`src/rtl/mips_pkg.sv`:
```
// Shared definitions for the MIPS core: opcode/funct encodings, the fetch
// state type and the default boot address.
package mips_pkg;

  localparam logic [31:0] DEFAULT_RESET_PC = 32'h0000_3000;

  localparam logic [5:0] OP_RTYPE = 6'b000000;
  localparam logic [5:0] OP_LW    = 6'b100011;
  localparam logic [5:0] OP_SW    = 6'b101011;
  localparam logic [5:0] OP_LUI   = 6'b001111;
  localparam logic [5:0] OP_ORI   = 6'b001101;
  localparam logic [5:0] OP_ADDIU = 6'b001001;
  localparam logic [5:0] OP_BEQ   = 6'b000100;

  localparam logic [5:0] FN_ADD = 6'b100000;
  localparam logic [5:0] FN_SUB = 6'b100010;
  localparam logic [5:0] FN_AND = 6'b100100;
  localparam logic [5:0] FN_OR  = 6'b100101;
  localparam logic [5:0] FN_SLT = 6'b101010;

  typedef enum logic [1:0] {
    S_IDLE,
    S_REQ,
    S_WAIT,
    S_HOLD
  } fetch_state_t;

endpackage

```
`src/rtl/instr_fetch_unit.sv`:
```
// Fetch stage: one outstanding instruction-memory request, a hold register
// with valid/ready towards decode, and branch redirect with wrong-path kill.
module instr_fetch_unit
  import mips_pkg::*;
#(
  parameter logic [31:0] RESET_PC = DEFAULT_RESET_PC,
  parameter int          ADDR_W   = 32
) (
  input  logic              clk,
  input  logic              rst_n,
  output logic              imem_req,
  output logic [ADDR_W-1:0] imem_addr,
  input  logic              imem_rvalid,
  input  logic [31:0]       imem_rdata,
  input  logic              br_taken,
  input  logic [ADDR_W-1:0] br_target,
  output logic              if_valid,
  input  logic              if_ready,
  output logic [31:0]       if_instr,
  output logic [5:0]        if_opcode,
  output logic [5:0]        if_funct,
  output logic [ADDR_W-1:0] if_pc,
  output logic [ADDR_W-1:0] if_pc_plus4,
  output logic [31:0]       fetch_count
);

  fetch_state_t      state;
  logic [ADDR_W-1:0] pc;
  logic              kill;
  logic [ADDR_W-1:0] br_pc;

  assign br_pc       = {br_target[ADDR_W-1:2], 2'b00};
  assign imem_addr   = pc;
  assign if_opcode   = if_instr[31:26];
  assign if_funct    = if_instr[5:0];
  assign if_pc_plus4 = if_pc + ADDR_W'(4);

  // imem_req and if_valid are set on the transition into S_REQ / S_HOLD so
  // both come straight from flops.
  always_ff @(posedge clk or negedge rst_n) begin
    if (!rst_n) begin
      state       <= S_IDLE;
      pc          <= RESET_PC;
      kill        <= 1'b0;
      imem_req    <= 1'b0;
      if_valid    <= 1'b0;
      if_instr    <= '0;
      if_pc       <= RESET_PC;
      fetch_count <= '0;
    end else begin
      case (state)
        S_IDLE: begin
          if (br_taken) pc <= br_pc;
          state    <= S_REQ;
          imem_req <= 1'b1;
        end
        S_REQ: begin
          // The request already on the bus used the old pc; it must be killed.
          if (br_taken) begin
            pc   <= br_pc;
            kill <= 1'b1;
          end
          state    <= S_WAIT;
          imem_req <= 1'b0;
        end
        S_WAIT: begin
          if (imem_rvalid) begin
            if (kill || br_taken) begin
              if (br_taken) pc <= br_pc;
              kill     <= 1'b0;
              state    <= S_REQ;
              imem_req <= 1'b1;
            end else begin
              if_instr <= imem_rdata;
              if_pc    <= pc;
              if_valid <= 1'b1;
              state    <= S_HOLD;
            end
          end else if (br_taken) begin
            pc   <= br_pc;
            kill <= 1'b1;
          end
        end
        S_HOLD: begin
          if (br_taken) begin
            pc       <= br_pc;
            if_valid <= 1'b0;
            state    <= S_REQ;
            imem_req <= 1'b1;
          end else if (if_ready) begin
            pc          <= pc + ADDR_W'(4);
            fetch_count <= fetch_count + 32'd1;
            if_valid    <= 1'b0;
            state       <= S_REQ;
            imem_req    <= 1'b1;
          end
        end
        default: begin
          state    <= S_IDLE;
          imem_req <= 1'b0;
          if_valid <= 1'b0;
        end
      endcase
    end
  end

endmodule

```
`config.mk`:
```
export PLATFORM = asap7
export DESIGN_NAME = instr_fetch_unit
export DESIGN_NICKNAME = d
export VERILOG_FILES = /design/src/rtl/mips_pkg.sv /design/src/rtl/instr_fetch_unit.sv
export SDC_FILE = /design/constraint.sdc
export NUM_CORES = 1
export LEC_CHECK = 0
export BUFFER_PORTS_ARGS = -buffer_cell BUFx2_ASAP7_75t_R
export CAP_MARGIN = 20
export CORE_ASPECT_RATIO = 1.4
export CORE_MARGIN = 0.5
export CORE_UTILIZATION = 45
export CORNER = BC
export DETAILED_ROUTE_END_ITERATION = 10
export GPL_TIMING_DRIVEN = 0
export HOLD_SLACK_MARGIN = 10.0
export PLACE_DENSITY = 0.72
export SKIP_CTS_REPAIR_TIMING = 1
export SYNTH_ARGS = -nofsm -noshare
export SYNTH_HDL_FRONTEND = slang
export SYNTH_SLANG_ARGS = --single-unit
```
`constraint.sdc`:
```
# times in ps, capacitances in fF
create_clock -name clk -period 490 [get_ports clk]
set_input_delay 73.5 -clock clk [delete_from_list [all_inputs] [get_ports clk]]
set_output_delay 73.5 -clock clk [all_outputs]
set_load 5 [all_outputs]
```
== Yosys cells after proc, flatten, opt, wreduce, memory -nomap -nowiden ==
Cells that the tools add are included.

* Register bits after elaboration: 133
* Word-level logic and storage cells: 58

* $add $sub $neg: 3
* Equality and inequality tests: 8
* Mux-type cells: 25
* Bitwise gates (word level): 2
* Reduce and logical (&&, ||, !) cells: 12

{| class="wikitable"
|+ Operator list
! kind !! number
|-
| $mux W32 || 5
|-
| $pmux W32 S3 || 1
|-
| $add A32 B3 Y32 const B || 2
|-
| $add A32 B1 Y32 const B || 1
|-
| $mux W1 || 11
|-
| $reduce_and A3 Y1 || 3
|-
| $mux W2 || 4
|-
| $pmux W2 S4 || 1
|-
| $ne A2 B2 Y1 const B || 3
|-
| $ne A3 B3 Y1 const B || 2
|-
| $reduce_and A2 Y1 || 3
|-
| $eq A2 B2 Y1 const B || 2
|-
| $pmux W1 S2 || 2
|-
| $pmux W1 S4 || 1
|-
| $reduce_and A4 Y1 || 1
|-
| $reduce_bool A2 Y1 || 2
|-
| $eq A2 B1 Y1 const B || 1
|-
| $logic_not A2 Y1 || 1
|-
| $not A1 Y1 || 2
|-
| $reduce_or A2 Y1 || 1
|-
| $logic_or A1 B1 Y1 || 1
|}

== Depth between registers and ports, before layout ==
Gate-level depths: netlist of run 1.

* Depth in word-level cells: 4
* Depth in mapped cells: 8
* Mapped depth without buffers: 5

== Worst setup path before layout of run 1 ==
No wires, ideal clock.

* Path type: register -> output
* Start point: register if_pc[2]
* End point: output if_pc_plus4[31]
* Arrival: 243.1 ps
* Slack: 173.4 ps
* Stages on the path, launching flop included: 7
* Path buffers: 1
* Cells stage by stage: DFFASRHQNx1 > OR5x1 > OR3x2 > OR4x1 > BUFx3 > OR4x1 > XNOR2x1

* Longest elaborated chain between the ends: 1

{| class="wikitable"
|+ Ends and longest elaborated chain
! element !! line !! RTL
|-
| start: declaration || instr_fetch_unit.sv:22 || <nowiki>output logic [ADDR_W-1:0] if_pc,</nowiki>
|-
| start signal: assignment || instr_fetch_unit.sv:75 || <nowiki>if_pc <= pc;</nowiki>
|-
| $add A32 B3 Y32 || instr_fetch_unit.sv:36 || <nowiki>assign if_pc_plus4 = if_pc + ADDR_W'(4);</nowiki>
|-
| end: declaration || instr_fetch_unit.sv:23 || <nowiki>output logic [ADDR_W-1:0] if_pc_plus4,</nowiki>
|}

Every way passes these cells.

== Worst setup path after layout of run 1 ==
Same ends and word-level chain as after synthesis.

==> impl_metrics.py, run 1 <==
metrics = {
    "run_status": {
        "status": "finished clean",
    },
    "critical_path": {
        "cp_data_arrival_time_ps": 317,
        "reg2reg_depth": 6,
        "worstPathRequired_ps": 417,
        "slowest_stage": "DFFASRHQNx1",
        "r2r-start": "imem_addr[4]",
        "critPathMaxFanout": 7,
        "reg2reg_slack_ps": 246,
        "reg2reg_to": "imem_addr[28]",
        "cp_slowest_stage_delay_ps": 52,
        "critPathBufInv": 2,
        "path_class": "flip-flop to primary output",
        "crit_chain": "OR5x1 -> OR3x2 -> OR4x1 -> BUFx3 -> OR4x1 -> XNOR2x1 -> BUFx2",
        "end_kind": "primary output",
        "start_kind": "flip-flop",
        "path_delay_family": "simple AND/OR/NAND/NOR gates",
        "crit_top_cell": "OR4x1",
    },
    "detailed_routing": {
        "dr_wl_m4_um": 199,
        "drtAntennaViolNets": 0,
        "vias_per_cell": 6.246,
        "wire_per_inst_um": 1.817,
        "num_vias": 8039,
        "drc": 0,
        "dr.max_layer_used": "M5",
        "drt_wl_total_mm": 2.338,
        "m2Wirelength_um": 771,
        "drt_pass1_iterations": 4,
        "first_iter_violations": 128,
        "dr_wl_m3_mm": 1.227,
    },
    "finish": {
        "utilization": 0.6042,
        "final-seq-area_um2": 48.90,
        "multi_input_area_um2": 46.39,
        "drive_gt1_frac": 0.4277,
        "nets": 1213,
        "design_area_um2": 138.4,
        "num-fill-cells": 1294,
        "synthToLayoutAreaGrowth_pct": 31.33,
        "instances_no_fill": 1287,
        "antenna_cells": 0,
    },
    "power": {
        "power.total_mw": 2.129,
        "p_sw_mw": 0.8651,
        "ir_worst_vdd_mv": 4.112,
        "p_int_mw": 1.264,
        "leakagePower_nw": 71.04,
        "sw_frac_of_total": 0.4063,
        "combPwrFrac": 0.484,
        "seqPwrFrac": 0.297,
        "powerDensity_mw_per_mm2": 15390,
        "clockPowerShare": 0.219,
    },
    "clock_network": {
        "clk_pin_slew_ps": 12,
        "clock_path_buffers": 2,
        "clock-sinks": 129,
        "cts_tree": "done",
        "root_buffer": "BUFx4",
        "cts_buffers": 17,
        "htreeDepth": 4,
        "clock_latency_ps": 62,
    },
    "flow_run": {
        "cap_violations": 0,
    },
    "global_routing": {
        "grt_pass1_wl_mm": 3.697,
        "grt_max_degree": 56,
        "grt-ovfl-total": 0,
        "grt_pass1_vias": 7760,
        "grtUsageTotal": 0.1088,
    },
    "timing": {
        "min_period_ps": 390.3,
        "tightest_slew_ps": 103.7,
        "drv_slew": 0,
        "maxSlewHeadroom": 0.6758,
        "fin_crit_sh": 0.7965,
        "setup_viol": 0,
        "fmaxAchievable_mhz": 2562,
        "whs_ps": 16.46,
        "fin_ws_ps": 99.73,
        "finalHoldViolations": 0,
        "skew_ps": 3.638,
        "grt_setup_unrepaired": "no",
        "fin_setup_tns_ps": 0,
    },
    "place": {
        "place_congestion": 0.5615,
        "post_dp_cell_area_um2": 132.8,
        "place_ws_ps": 165.7,
        "dp_cells": 1257,
        "port_buffers": 234,
        "place_hpwl_mm": 1.854,
    },
    "logic_synthesis": {
        "synthTopCellsByCount": "INVx1, DFFASRHQNx1, AND2x2, AO21x1, XNOR2x2",
        "yosys.area.top_type_share": 0.4641,
        "ys_types": 35,
        "netlist_instances": 756,
        "synth-seq-cells": 129,
        "synthArstFlopShare": 1.000,
        "syn_area_um2": 105.4,
        "seq_area_frac_synth": 0.4641,
        "synth_top_area_cell": "DFFASRHQNx1",
        "synth_area_per_cell_um2": 0.1394,
        "yosysWarnings": 1,
        "yosysMostFrequentCell": "INVx1",
        "ys.flop_type": "DFFASRHQNx1",
        "yosys-top-cells-area": "DFFASRHQNx1, XNOR2x2, INVx1, OR4x1, AND2x2",
    },
    "die": {
        "fp.dieH_um": 19.11,
        "core_area_um2": 229.0,
        "io_pins": 243,
        "start_util": 0.4601,
        "dieArea_um2": 266.2,
        "rows": 66,
        "die_w_um": 13.93,
    },
    "min_path": {
        "hp-class": "input pin to async pin",
    },
}
layout make-up:
cell class	count	area share
inverter	135	0.04267
tie	135	0.04267
tap	132	0.02782
sequential	129	0.3534
multi-input combinational	437	0.3353
clock inverter	1	0.0005268
buffer	53	0.02950
timing repair buffer	236	0.1280
clock buffer	29	0.04014
placed cells by master (no fill, tap or decap), types with 2 or more instances in the layout:
cell         instances
NAND2x1             41
AND2x2              57
OR3x1               42
OR4x1               50
TIELOx1              6
BUFx12               5
DFFASRHQNx1        129
NOR2x1              17
INVx1              135
BUFx2              283
OAI22x1              2
BUFx10              16
OR5x1               17
NOR3x1               2
XNOR2x1              4
XNOR2x2             52
OA21x2              41
AO21x1              52
AOI22x1              7
BUFx8                5
BUFx16f              2
OA222x2              3
OAI21x1             11
AND3x1               4
TIEHIx1            129
OA211x2              6
BUFx3                3
OR3x2                2
AO22x1               2
OR2x2               10
BUFx6f               2
AOI21x1              9
power groups by stage:
stage / sequential, mW / combinational [mW] / clock (mW)
final: 0.632 / 1.03 / 0.467
after global routing: 0.640 / 1.07 / 0.483
after CTS: 0.632 / 1.04 / 0.471
after detailed placement: 0.639 / 1.03 / 0
after global placement: 0.640 / 1.03 / 0
after floorplan: 0.629 / 0.762 / 0
sequential cells by signal, summed over array words and instances, names as in the netlist:
name	count
fetch_count	32
if_instr	32
if_pc	30
imem_addr	30
state	2
if_valid	1
imem_req	1
kill	1
kinds of logic (layout without fill, tap and decap cells):
group           count (synthesis)  count (layout)  synth area share
simple gates                  244             244            0.2164
buf+inv                       188             454           0.09478
compound gates                136             136            0.1366
flops                         129             129            0.4641
xor+xnor                       57              57           0.08731
other cells                     2             135         0.0008302
worst max path at each step:
stage / from / depth (start not counted) / endpoint
after floorplan: if_pc[2] / 6 / if_pc_plus4[31]
after global placement: if_pc[3] / 7 / if_pc_plus4[31]
after detailed placement: if_pc[2] / 7 / if_pc_plus4[31]
after global routing: if_pc[2] / 7 / if_pc_plus4[31]
after CTS: if_pc[2] / 7 / if_pc_plus4[31]
final: if_pc[2] / 7 / if_pc_plus4[31]
layer usage:
metal / track usage / up-vias
M1: - / 3094
M2: 0.2204 / 4276
M7: 0 / -
M5: 0.04415 / 0
M4: 0.03334 / 166
M6: 0 / 0
M3: 0.2331 / 503
No activity file was read; power rests on OpenSTA's default activity.
==> run 2: changes to the inputs <==
--- a/config.mk
+++ b/config.mk
@@ -5,6 +5,7 @@
 export SDC_FILE = /design/constraint.sdc
 export NUM_CORES = 1
 export LEC_CHECK = 0
+export ABC_AREA = 1
 export BUFFER_PORTS_ARGS = -buffer_cell BUFx2_ASAP7_75t_R
 export CAP_MARGIN = 20
 export CORE_ASPECT_RATIO = 1.4
@@ -14,7 +15,7 @@
 export DETAILED_ROUTE_END_ITERATION = 10
 export GPL_TIMING_DRIVEN = 0
 export HOLD_SLACK_MARGIN = 10.0
-export PLACE_DENSITY = 0.72
+export PLACE_DENSITY = 0.73
 export SKIP_CTS_REPAIR_TIMING = 1
 export SYNTH_ARGS = -nofsm -noshare
 export SYNTH_HDL_FRONTEND = slang
==> constraint.sdc (replaced) <==
# times in ps, capacitances in fF
create_clock -name clk -period 340 [get_ports clk]
set_input_delay 51 -clock clk [delete_from_list [all_inputs] [get_ports clk]]
set_output_delay 51 -clock clk [all_outputs]
set_load 5 [all_outputs]
==> run 2 against run 1 <==
Effect of this change: flip-flop and latch count stayed put; sequential share of layout area is 5.5 points lower; count of clock-buffer cells in the layout is 4 lower; non-clock buffer count is 77 higher; worst setup slack worse by 86 ps; global-route usage is 0.50 points higher; combinational power is 100% higher; sequential power is 76% higher; total power is 80% higher; via count is 23% higher; final cell count is 24% higher; critical path type unchanged.
==> impl_metrics.py, run 2 <==
metrics = {
    "timing": {
        "grt_setup_unrepaired": "no",
        "fmaxAchievable_mhz": 3069,
        "setup_viol": 0,
        "drv_slew": 0,
        "skew_ps": 3.521,
        "finalHoldViolations": 0,
        "fin_setup_tns_ps": 0,
        "fin_crit_sh": 0.9584,
        "tightest_slew_ps": 101.1,
        "min_period_ps": 325.9,
        "maxSlewHeadroom": 0.6841,
    },
    "die": {
        "dieArea_um2": 312.3,
        "rows": 72,
        "io_pins": 243,
        "start_util": 0.4593,
        "fp.dieH_um": 20.71,
        "core_area_um2": 271.9,
        "die_w_um": 15.08,
    },
    "detailed_routing": {
        "drt_pass1_iterations": 4,
        "vias_per_cell": 6.172,
        "drtAntennaViolNets": 0,
        "dr_wl_m3_mm": 1.606,
        "drt_wl_total_mm": 2.972,
        "drc": 0,
        "dr_wl_m4_um": 279,
        "first_iter_violations": 143,
        "m2Wirelength_um": 943,
        "num_vias": 9869,
        "wire_per_inst_um": 1.859,
    },
    "critical_path": {
        "cp_slowest_stage_delay_ps": 55,
        "reg2reg_to": "fetch_count[21]",
        "start_kind": "flip-flop",
        "cp_data_arrival_time_ps": 275,
        "critPathMaxFanout": 5,
        "r2r-start": "state[1]",
        "reg2reg_slack_ps": 122,
        "worstPathRequired_ps": 289,
        "reg2reg_depth": 7,
        "crit_chain": "NOR2x1 -> AND2x2 -> AND3x1 -> BUFx3 -> NAND2x1 -> NOR2x1 -> XOR2x2 -> BUFx2",
        "path_class": "flip-flop to primary output",
        "crit_top_cell": "NOR2x1",
        "end_kind": "primary output",
        "slowest_stage": "DFFASRHQNx1",
    },
    "logic_synthesis": {
        "synthTopCellsByCount": "NOR2x1, INVx1, DFFASRHQNx1, NAND2x1, AO21x1",
        "ys.flop_type": "DFFASRHQNx1",
        "ys_types": 35,
        "syn_area_um2": 124.9,
        "synth-seq-cells": 129,
        "synth_top_area_cell": "DFFASRHQNx1",
        "yosysWarnings": 1,
        "yosys.area.top_type_share": 0.3916,
        "netlist_instances": 972,
        "yosysMostFrequentCell": "NOR2x1",
        "synth_area_per_cell_um2": 0.1285,
        "seq_area_frac_synth": 0.3916,
        "synthArstFlopShare": 1.000,
        "yosys-top-cells-area": "DFFASRHQNx1, NOR2x1, NAND2x1, XOR2x2, AO21x1",
    },
    "power": {
        "ir_worst_vdd_mv": 6.587,
        "leakagePower_nw": 83.49,
        "powerDensity_mw_per_mm2": 23360,
    },
    "global_routing": {
        "grt_pass1_wl_mm": 4.494,
        "grt_pass1_vias": 9002,
        "grt_max_degree": 61,
        "grt-ovfl-total": 0,
        "grtUsageTotal": 0.1138,
    },
    "finish": {
        "design_area_um2": 164.1,
        "final_common_cell": "BUFx2",
        "antenna_cells": 0,
        "drive_gt1_frac": 0.3574,
        "nets": 1512,
        "reg_top3": "fetch_count: 32 flops, if_instr: 32 flops",
        "final-seq-area_um2": 48.90,
        "multi_input_area_um2": 65.20,
        "mostFrequentLayoutCells": "BUFx2, NOR2x1, INVx1",
        "num-fill-cells": 1494,
        "synthToLayoutAreaGrowth_pct": 31.39,
    },
    "flow_run": {
        "cap_violations": 0,
    },
    "min_path": {
        "min_path_cells": 3,
        "min_from": "br_taken",
        "hp-class": "input pin to flip-flop",
        "hold_end": "imem_addr[20]",
    },
    "clock_network": {
        "cts_tree": "done",
        "clock-sinks": 129,
        "htreeDepth": 4,
        "root_buffer": "BUFx4",
        "cts_buffers": 17,
        "clock_latency_ps": 63,
        "clock_path_buffers": 2,
        "clk_pin_slew_ps": 12,
    },
    "run_status": {
        "status": "finished clean",
    },
    "place": {
        "place_hpwl_mm": 2.331,
        "port_buffers": 233,
        "post_dp_cell_area_um2": 152.5,
        "place_congestion": 0.5634,
    },
}
-- run 2: worst max path at each step --
| stage | cells past startpoint | to | startpoint |
|---|---|---|---|
| 4_1_cts | 8 | if_pc_plus4[29] | if_pc[2] |
| 6_report | 8 | if_pc_plus4[29] | if_pc[3] |
| 2_1_floorplan | 7 | if_pc_plus4[29] | if_pc[2] |
| 3_3_place_gp | 1 | imem_addr[12] | rst_n |
| 5_1_grt | 8 | if_pc_plus4[29] | if_pc[3] |
| 3_5_place_dp | 8 | if_pc_plus4[29] | if_pc[2] |
-- run 2: layer usage --
layer  part of all wire  vias up  GRT usage
M1                    -     3811          -
M2                 0.32     5276     0.2265
M3                 0.54      617     0.2453
M4                0.094      157    0.03483
M5                0.048        4    0.04820
M6                    0        4          0
M7                    0        -          0
-- run 2: through the flow --
| stage | power [mW] | instances | worst slack (ps) | hold WS, ps | util |
|---|---|---|---|---|---|
| 6_report | 3.832 | 1599 | 14.15 | 12.19 | 0.6035 |
| 5_1_grt | 3.950 | 1599 | 2.229 | 9.595 | 0.6035 |
| 4_1_cts | 3.806 | 1515 | 7.605 | -2.437 | 0.5809 |
| 3_5_place_dp | 3.155 | 1484 | 76.69 | 38.29 | 0.5610 |
| 3_3_place_gp | 3.143 | 1482 | 52.23 | 38.12 | 0.5586 |
| 2_1_floorplan | 2.643 | 1105 | 86.70 | 25.21 | - |
-- run 2: kinds of logic after synthesis --
group,synth area share
and+or+nand+nor,0.3002
buffers and inverters,0.08558
AOI/OAI and AO/OA,0.1577
DFF,0.3916
xor gates and xnor gates,0.06421
other,0.0007005
-- run 2: worst max-delay path, delay by kind of cell, from the launching register on --
kind | cells | cell delay (ps)
buf+inv | 2 | 37
flops | 1 | 55
simple gates | 5 | 90
xor+xnor | 1 | 27
-- run 2: layout make-up --
cell class | instances | area share
plain buffers | 47 | 0.02310
clock buffers | 25 | 0.02986
clock inverters | 6 | 0.003021
inverters | 155 | 0.04203
multi-input cells | 639 | 0.3974
flip-flops and latches | 129 | 0.2980
well taps | 144 | 0.02559
tie cells | 135 | 0.03599
repair buffers | 319 | 0.1450
-- run 2: power breakdown --
part / total [mW] / switching, mW / internal [mW]
logic: 2.07 / 1.24 / 0.829
clock network: 0.650 / 0.241 / 0.409
registers: 1.11 / 0.262 / 0.847
